[src/rtl/idct_pkg.sv]
// Shared types and defaults for the parametrised IDCT block-product engine.
package idct_pkg;

  typedef enum logic [1:0] {
    S_BM_IDLE,
    S_BM_RUN,
    S_BM_DRAIN,
    S_BM_DONE
  } block_mult_state_t;

  localparam logic BM_MODE_T = 1'b0;
  localparam logic BM_MODE_S = 1'b1;

  localparam int BM_N_DEF       = 8;
  localparam int BM_SHIFT_T_DEF = 8;
  localparam int BM_SHIFT_S_DEF = 16;

endpackage

[src/rtl/idct_block_mult_if.sv]
// Control handshake plus operand/coefficient/result RAM ports of the block engine.
interface idct_block_mult_if
  import idct_pkg::*;
#(
  parameter int N      = BM_N_DEF,
  parameter int DATA_W = 32,
  parameter int COEF_W = 16,
  parameter int ADDR_W = 7
) ();
  localparam int IDX_W = $clog2(N * N);

  logic              start;
  logic              mode;
  logic [ADDR_W-1:0] a_base;
  logic [ADDR_W-1:0] r_base;
  logic              busy;
  logic              done;
  logic [ADDR_W-1:0] a_rd_addr;
  logic [DATA_W-1:0] a_rd_data;
  logic [IDX_W-1:0]  c_rd_index;
  logic [COEF_W-1:0] c_rd_data;
  logic [ADDR_W-1:0] r_wr_addr;
  logic [DATA_W-1:0] r_wr_data;
  logic              r_wr_en;

  // master = sequencer and memories, slave = the engine
  modport master (
    output start, mode, a_base, r_base, a_rd_data, c_rd_data,
    input  busy, done, a_rd_addr, c_rd_index, r_wr_addr, r_wr_data, r_wr_en
  );

  modport slave (
    input  start, mode, a_base, r_base, a_rd_data, c_rd_data,
    output busy, done, a_rd_addr, c_rd_index, r_wr_addr, r_wr_data, r_wr_en
  );

endinterface

[src/rtl/block_mult_agu.sv]
// i/j/k issue counters (k innermost) and operand/coefficient address generation.
module block_mult_agu
  import idct_pkg::*;
#(
  parameter int N      = BM_N_DEF,
  parameter int ADDR_W = 7
) (
  input  logic                        CLOCK_50_I,
  input  logic                        Resetn,
  input  logic                        issue,
  input  logic                        mode,
  input  logic [ADDR_W-1:0]           a_base,
  output logic [ADDR_W-1:0]           a_rd_addr,
  output logic [$clog2(N*N)-1:0]      c_rd_index,
  output logic [$clog2(N*N)-1:0]      elem_off,
  output logic                        k_first,
  output logic                        k_last,
  output logic                        blk_last
);
  localparam int CNT_W = $clog2(N);
  localparam int IDX_W = $clog2(N * N);
  localparam logic [CNT_W-1:0] CNT_MAX = CNT_W'(N - 1);

  logic [CNT_W-1:0] i_q, j_q, k_q;
  logic [IDX_W-1:0] a_off;

  always_ff @(posedge CLOCK_50_I or negedge Resetn) begin
    if (!Resetn) begin
      i_q <= '0;
      j_q <= '0;
      k_q <= '0;
    end else if (issue) begin
      if (k_q == CNT_MAX) begin
        k_q <= '0;
        if (j_q == CNT_MAX) begin
          j_q <= '0;
          i_q <= (i_q == CNT_MAX) ? '0 : i_q + 1'b1;
        end else begin
          j_q <= j_q + 1'b1;
        end
      end else begin
        k_q <= k_q + 1'b1;
      end
    end
  end

  // N is a power of two, so row*N + col is just the concatenation
  always_comb begin
    a_off      = {i_q, k_q};
    c_rd_index = {k_q, j_q};
    if (mode == BM_MODE_S) begin
      a_off      = {k_q, j_q};
      c_rd_index = {k_q, i_q};
    end
  end

  assign a_rd_addr = a_base + ADDR_W'(a_off);
  assign elem_off  = {i_q, j_q};
  assign k_first   = (k_q == '0);
  assign k_last    = (k_q == CNT_MAX);
  assign blk_last  = (i_q == CNT_MAX) && (j_q == CNT_MAX) && (k_q == CNT_MAX);

endmodule

[src/rtl/idct_block_mult.sv]
// N x N block product engine: T = A x C (mode 0) or S = C^T x A (mode 1),
// with per-mode arithmetic shift and saturation on each written element.
//   state      | meaning
//   S_BM_IDLE  | waiting for start; mode/bases latched on accept
//   S_BM_RUN   | one (i,j,k) issue per cycle
//   S_BM_DRAIN | 3 cycles flushing the MAC pipeline, last write on the final one
//   S_BM_DONE  | single-cycle done pulse, start ignored
module idct_block_mult
  import idct_pkg::*;
#(
  parameter int N       = BM_N_DEF,
  parameter int DATA_W  = 32,
  parameter int COEF_W  = 16,
  parameter int ADDR_W  = 7,
  parameter int SHIFT_T = BM_SHIFT_T_DEF,
  parameter int SHIFT_S = BM_SHIFT_S_DEF
) (
  input  logic             CLOCK_50_I,
  input  logic             Resetn,
  idct_block_mult_if.slave bus
);
  localparam int IDX_W  = $clog2(N * N);
  localparam int PROD_W = DATA_W + COEF_W;
  localparam int ACC_W  = PROD_W + $clog2(N);
  localparam logic [DATA_W-1:0] SAT_MAX = {1'b0, {(DATA_W-1){1'b1}}};
  localparam logic [DATA_W-1:0] SAT_MIN = {1'b1, {(DATA_W-1){1'b0}}};

  block_mult_state_t state, state_nxt;
  logic [1:0]        drain_cnt;
  logic              issue, busy_c, done_c;

  logic              mode_q;
  logic [ADDR_W-1:0] a_base_q, r_base_q;

  logic              k_first, k_last, blk_last;
  logic [IDX_W-1:0]  elem_off;
  logic [ADDR_W-1:0] a_rd_addr;
  logic [IDX_W-1:0]  c_rd_index;

  logic              s1_valid, s1_first, s1_last;
  logic [IDX_W-1:0]  s1_off;
  logic              s2_valid, s2_first, s2_last;
  logic [IDX_W-1:0]  s2_off;

  logic signed [PROD_W-1:0] a_ext, c_ext, prod;
  logic signed [ACC_W-1:0]  prod_ext, acc, acc_sum, shifted;
  logic [ACC_W-DATA_W:0]    shifted_hi;
  logic [DATA_W-1:0]        sat_res;

  logic              wr_en_q;
  logic [ADDR_W-1:0] wr_addr_q;
  logic [DATA_W-1:0] wr_data_q;

  always_ff @(posedge CLOCK_50_I or negedge Resetn) begin
    if (!Resetn) state <= S_BM_IDLE;
    else         state <= state_nxt;
  end

  always_comb begin
    state_nxt = state;
    case (state)
      S_BM_IDLE:  if (bus.start) state_nxt = S_BM_RUN;
      S_BM_RUN:   if (blk_last) state_nxt = S_BM_DRAIN;
      S_BM_DRAIN: if (drain_cnt == 2'd0) state_nxt = S_BM_DONE;
      S_BM_DONE:  state_nxt = S_BM_IDLE;
      default:    state_nxt = S_BM_IDLE;
    endcase
  end

  always_comb begin
    issue  = (state == S_BM_RUN);
    busy_c = (state == S_BM_RUN) || (state == S_BM_DRAIN);
    done_c = (state == S_BM_DONE);
  end

  always_ff @(posedge CLOCK_50_I or negedge Resetn) begin
    if (!Resetn) begin
      drain_cnt <= 2'd0;
    end else if (state == S_BM_RUN && state_nxt == S_BM_DRAIN) begin
      drain_cnt <= 2'd2;
    end else if (state == S_BM_DRAIN && drain_cnt != 2'd0) begin
      drain_cnt <= drain_cnt - 2'd1;
    end
  end

  always_ff @(posedge CLOCK_50_I or negedge Resetn) begin
    if (!Resetn) begin
      mode_q   <= BM_MODE_T;
      a_base_q <= '0;
      r_base_q <= '0;
    end else if (state == S_BM_IDLE && bus.start) begin
      mode_q   <= bus.mode;
      a_base_q <= bus.a_base;
      r_base_q <= bus.r_base;
    end
  end

  block_mult_agu #(.N(N), .ADDR_W(ADDR_W)) u_agu (
    .CLOCK_50_I (CLOCK_50_I),
    .Resetn     (Resetn),
    .issue      (issue),
    .mode       (mode_q),
    .a_base     (a_base_q),
    .a_rd_addr  (a_rd_addr),
    .c_rd_index (c_rd_index),
    .elem_off   (elem_off),
    .k_first    (k_first),
    .k_last     (k_last),
    .blk_last   (blk_last)
  );

  assign a_ext = $signed({{COEF_W{bus.a_rd_data[DATA_W-1]}}, bus.a_rd_data});
  assign c_ext = $signed({{DATA_W{bus.c_rd_data[COEF_W-1]}}, bus.c_rd_data});

  // Tags travel alongside the data: s1 = RAM data valid, s2 = product valid
  always_ff @(posedge CLOCK_50_I or negedge Resetn) begin
    if (!Resetn) begin
      s1_valid <= 1'b0;
      s1_first <= 1'b0;
      s1_last  <= 1'b0;
      s1_off   <= '0;
      s2_valid <= 1'b0;
      s2_first <= 1'b0;
      s2_last  <= 1'b0;
      s2_off   <= '0;
      prod     <= '0;
    end else begin
      s1_valid <= issue;
      s1_first <= k_first;
      s1_last  <= k_last;
      s1_off   <= elem_off;
      s2_valid <= s1_valid;
      s2_first <= s1_first;
      s2_last  <= s1_last;
      s2_off   <= s1_off;
      prod     <= a_ext * c_ext;
    end
  end

  assign prod_ext   = $signed({{(ACC_W-PROD_W){prod[PROD_W-1]}}, prod});
  assign acc_sum    = s2_first ? prod_ext : acc + prod_ext;
  assign shifted    = (mode_q == BM_MODE_S) ? (acc_sum >>> SHIFT_S) : (acc_sum >>> SHIFT_T);
  assign shifted_hi = shifted[ACC_W-1:DATA_W-1];

  // In range only when every bit above the result's sign bit matches it
  always_comb begin
    sat_res = shifted[DATA_W-1:0];
    if (!((&shifted_hi) || !(|shifted_hi))) begin
      sat_res = shifted[ACC_W-1] ? SAT_MIN : SAT_MAX;
    end
  end

  always_ff @(posedge CLOCK_50_I or negedge Resetn) begin
    if (!Resetn) begin
      acc       <= '0;
      wr_en_q   <= 1'b0;
      wr_addr_q <= '0;
      wr_data_q <= '0;
    end else begin
      wr_en_q <= s2_valid && s2_last;
      if (s2_valid) acc <= acc_sum;
      if (s2_valid && s2_last) begin
        wr_addr_q <= r_base_q + ADDR_W'(s2_off);
        wr_data_q <= sat_res;
      end
    end
  end

  assign bus.busy       = busy_c;
  assign bus.done       = done_c;
  assign bus.a_rd_addr  = a_rd_addr;
  assign bus.c_rd_index = c_rd_index;
  assign bus.r_wr_addr  = wr_addr_q;
  assign bus.r_wr_data  = wr_data_q;
  assign bus.r_wr_en    = wr_en_q;

endmodule

[src/flat_wrapper.sv]
// flat-port wrapper written by rule: the top's interface ports become plain ports
module idct_block_mult_flat import idct_pkg::*;
#(
  parameter int N       = BM_N_DEF,
  parameter int DATA_W  = 32,
  parameter int COEF_W  = 16,
  parameter int ADDR_W  = 7,
  parameter int SHIFT_T = BM_SHIFT_T_DEF,
  parameter int SHIFT_S = BM_SHIFT_S_DEF
)
  (CLOCK_50_I, Resetn, bus_start, bus_mode, bus_a_base, bus_r_base, bus_a_rd_data, bus_c_rd_data, bus_busy, bus_done, bus_a_rd_addr, bus_c_rd_index, bus_r_wr_addr, bus_r_wr_data, bus_r_wr_en);
  idct_block_mult_if #(.N(N), .DATA_W(DATA_W), .COEF_W(COEF_W), .ADDR_W(ADDR_W)) bus_i ();
  input  logic CLOCK_50_I;
  input  logic Resetn;
  input wire logic [$bits(bus_i.start)-1:0] bus_start;
  input wire logic [$bits(bus_i.mode)-1:0] bus_mode;
  input wire logic [$bits(bus_i.a_base)-1:0] bus_a_base;
  input wire logic [$bits(bus_i.r_base)-1:0] bus_r_base;
  input wire logic [$bits(bus_i.a_rd_data)-1:0] bus_a_rd_data;
  input wire logic [$bits(bus_i.c_rd_data)-1:0] bus_c_rd_data;
  output wire logic [$bits(bus_i.busy)-1:0] bus_busy;
  output wire logic [$bits(bus_i.done)-1:0] bus_done;
  output wire logic [$bits(bus_i.a_rd_addr)-1:0] bus_a_rd_addr;
  output wire logic [$bits(bus_i.c_rd_index)-1:0] bus_c_rd_index;
  output wire logic [$bits(bus_i.r_wr_addr)-1:0] bus_r_wr_addr;
  output wire logic [$bits(bus_i.r_wr_data)-1:0] bus_r_wr_data;
  output wire logic [$bits(bus_i.r_wr_en)-1:0] bus_r_wr_en;
  assign bus_i.start = bus_start;
  assign bus_i.mode = bus_mode;
  assign bus_i.a_base = bus_a_base;
  assign bus_i.r_base = bus_r_base;
  assign bus_i.a_rd_data = bus_a_rd_data;
  assign bus_i.c_rd_data = bus_c_rd_data;
  assign bus_busy = bus_i.busy;
  assign bus_done = bus_i.done;
  assign bus_a_rd_addr = bus_i.a_rd_addr;
  assign bus_c_rd_index = bus_i.c_rd_index;
  assign bus_r_wr_addr = bus_i.r_wr_addr;
  assign bus_r_wr_data = bus_i.r_wr_data;
  assign bus_r_wr_en = bus_i.r_wr_en;
  idct_block_mult #(.N(N), .DATA_W(DATA_W), .COEF_W(COEF_W), .ADDR_W(ADDR_W), .SHIFT_T(SHIFT_T), .SHIFT_S(SHIFT_S)) u_core (.CLOCK_50_I(CLOCK_50_I), .Resetn(Resetn), .bus(bus_i));
endmodule
[config.mk]
export PLATFORM = asap7
export DESIGN_NAME = idct_block_mult_flat
export DESIGN_NICKNAME = d
export VERILOG_FILES = /design/src/rtl/idct_pkg.sv /design/src/rtl/idct_block_mult_if.sv /design/src/rtl/block_mult_agu.sv /design/src/rtl/idct_block_mult.sv /design/src/flat_wrapper.sv
export SDC_FILE = /design/constraint.sdc
export NUM_CORES = 2
export LEC_CHECK = 0
export ABC_CLOCK_PERIOD_IN_PS = 1815
export BUFFER_PORTS_ARGS = -buffer_cell BUFx2_ASAP7_75t_R
export CORE_MARGIN = 2
export CORE_UTILIZATION = 50
export CORNER = TC
export DETAILED_ROUTE_END_ITERATION = 8
export GPL_TIMING_DRIVEN = 0
export PLACE_DENSITY = 0.71
export SLEW_MARGIN = 25
export SYNTH_ARGS = -nofsm -noshare
export SYNTH_HDL_FRONTEND = slang
export SYNTH_SLANG_ARGS = --single-unit
[constraint.sdc]
# times in ps, capacitances in fF
create_clock -name CLOCK_50_I -period 1815 [get_ports CLOCK_50_I]
set_input_delay 181.5 -clock CLOCK_50_I [delete_from_list [all_inputs] [get_ports CLOCK_50_I]]
set_output_delay 181.5 -clock CLOCK_50_I [all_outputs]
set_load 2 [all_outputs]
==> results.ini <==
[critical_path]
path_class = in2reg
cpMaxStageDelayCell = FAx1
critPathMaxStageDelay_ps = 118
critPathLaunchType = primary input
cp_data_required_time_ps = 1874
r2r_slack_ps = 1139
cpMostUsedCell = FAx1
timing.rr.end = u_core.bus.r_wr_data[16]
reg2reg_from = u_core.prod[0]
r2r_cells = 16
arrival_ps = 1197
cp_max_fo = 10
endpoint_kind = flip-flop

[logic_synthesis]
yosys_register_bits = 185
synth_top_area_share_pct = 21.9
synth_cells = 3779
synthAdderAreaFrac_pct = 24.9
syn_area_sq_um = 438
ys_async_sr_fraction_pct = 100
yosys_warnings = 1
synth_comb_area_leader = adder cells
yosysTopAreaCell = FAx1
synth_ff_type = DFFASRHQNx1
synth-compound-area-share_pct = 13.3
synth_seq_area_share_pct = 16.0
yosys-top-cells-area = FAx1 22%, DFFASRHQNx1 16%, AND2x2 11%
synth_cell_type_count = 44
synth-simple-area-share_pct = 22.5
synth_xor_area_share_pct = 10.5
synth.avg_cell_area_sq_um = 0.116

[sta]
finalMaxSlewViolations = 0
hold_viol = 0
finalSetupViolations = 0
slew_headroom_pct = 51.5
fin_crit_sh_pct = 62.7
setup_tns_ps = 0
min_period_ps = 1139
max_freq_mhz = 878
worstMarginPinSlew_ps = 155
rsz0062_at_grt = no
finClkSkew_ps = 9.20

[clock_network]
ctsHoldBuffers = 0
clock-sinks = 185
clkTransAtPathRegs_ps = 17
cts_resized = 0
clockRootBuffer = BUFx8
insertion_delay_ps = 84
postCtsSetupBuffers = 0
clock_path_buffers = 2
htree_num_levels = 4
cts_tree = built
cts_made_buffers = 17

[drt]
drt_iter0_markers = 776
post_drt_wl_per_cell_um = 2.19
totalWireLength_um = 9560
ant_nets = 0
wl_m4_um = 1160
avgViaCountPerCell = 6.98
vias = 30500
drtPass1Iterations = 4
drcViolationCount = 0
wl_m3_um = 4800
top_layer = M5
m2Wirelength_um = 3410

[layout]
mostFrequentLayoutCells = 941 x INVx1, 544 x AND2x2, 470 x FAx1
register_area_sq_um = 70.1
nNetsFinal = 4617
drive_above_1_share_pct = 37.1
multi_input_area_sq_um = 312
final_common_cell = INVx1
diodes = 0
fill_cells = 4690
syn_to_final_growth_pct = 7.48

[hold_path]
hold_depth = 1
hold_path.startpoint = u_core.s1_off[5]
hold_path_end = u_core.s2_off[5]
hp-class = reg2reg

[global_route]
grt_max_degree = 77
grt_pass1_vias = 28000
grt_remaining_overflow = 0
grt_pass1_wl_um = 15100
grtUsageTotal_pct = 10.4

[floorplan]
die_h_um = 33.6
design.core.area_sq_um = 860
start_util_pct = 50.9
rows = 108
pin_count = 121
die_w_um = 33.6
die_area_sq_um = 1130

[run]
cap_viol_max_count = 0

[placement]
dp_hpwl_um = 8300
place.gp.congestion = 0.626
port_buffers = 97

[outcome]
outcome = complete, no violations

[synthesized netlist by cell type, types with 6 or more instances]
cell / instances
FAx1: 470
OA21x2: 81
AO221x1: 11
MAJx2: 101
XOR2x2: 107
OR2x2: 86
DFFASRHQNx1: 185
OA31x2: 9
INVx1: 941
AND4x1: 20
NAND3x1: 11
OR3x1: 42
AO22x1: 8
AND2x2: 544
XNOR2x2: 180
OA22x2: 8
NOR2x1: 157
AND3x1: 74
OAI21x1: 53
OA211x2: 68
BUFx2: 185
NAND2x1: 143
AOI21x1: 51
AOI22x1: 6
AOI211x1: 42
OR4x1: 16
AO21x1: 137
[state kept, by name (all words and copies together), names as in the netlist, 2 cells and up]
name and cells:
u_core.a_base_q 7, u_core.acc 51, u_core.bus.r_wr_addr 7, u_core.bus.r_wr_data 32, u_core.drain_cnt 2, u_core.prod 48
u_core.r_base_q 7, u_core.s1_off 6, u_core.s2_off 6, u_core.state 2, u_core.u_agu.i_q 3, u_core.u_agu.j_q 3
u_core.u_agu.k_q 3
[worst max-delay path, delay by kind of cell]
kind,cells,cell delay (ps)
fa+ha+maj,6,367
compound gates,9,253
buf+inv,8,225
xor+xnor,2,81
simple gates,3,78
[metal layers]
metal / GRT usage (%) / vias to the layer above
M7: 0 / -
M6: 0 / 0
M1: - / 10700
M2: 25.3 / 17600
M3: 21.3 / 2045
M4: 2.31 / 129
M5: 1.61 / 0
[layout make-up]
class,instances,share of cell area [%]
clock inverters,15,0.731
repair buffers,99,1.71
well taps,271,1.68
inverters,941,8.75
multi-input cells,2459,66.3
clock buffers,17,1.13
flip-flops and latches,185,14.9
tie cells,185,1.72
plain buffers,193,3.05
[worst max-delay path by stage]
stage / start / endpoint / slack, ps / cells past startpoint
floorplan: bus_c_rd_data[1] / u_core.prod[45] / 679 / 32
global placement: bus_c_rd_data[1] / u_core.prod[45] / 604 / 32
detailed placement: bus_c_rd_data[1] / u_core.prod[45] / 601 / 32
CTS: bus_c_rd_data[1] / u_core.prod[45] / 682 / 32
global route: bus_c_rd_data[4] / u_core.prod[45] / 641 / 28
finish: bus_c_rd_data[4] / u_core.prod[45] / 676 / 28
[metrics by stage]
step | instance area (sq um) | cells | hold slack (ps) | worst slack, ps | utilization [%]
5_1_grt | 471 | 4365 | 42.7 | 641 | 54.7
3_5_place_dp | 462 | 4333 | 47.2 | 601 | 53.7
6_report | 471 | 4365 | 40.8 | 676 | 54.7
2_1_floorplan | 446 | 3963 | 46.6 | 679 | -
3_3_place_gp | 461 | 4331 | 46.6 | 604 | 53.6
4_1_cts | 471 | 4365 | 41.0 | 682 | 54.7
[cells by family after synthesis]
kind of cell | after synthesis
buffers and inverters | 1134
and+or+nand+nor | 1104
adders and majority gates | 571
AOI/OAI and AO/OA | 497
xor gates and xnor gates | 287
DFF | 185
other | 1
Power is not shown: default switching activity piles up to over one toggle a cycle in this logic, so the estimate is an artifact.
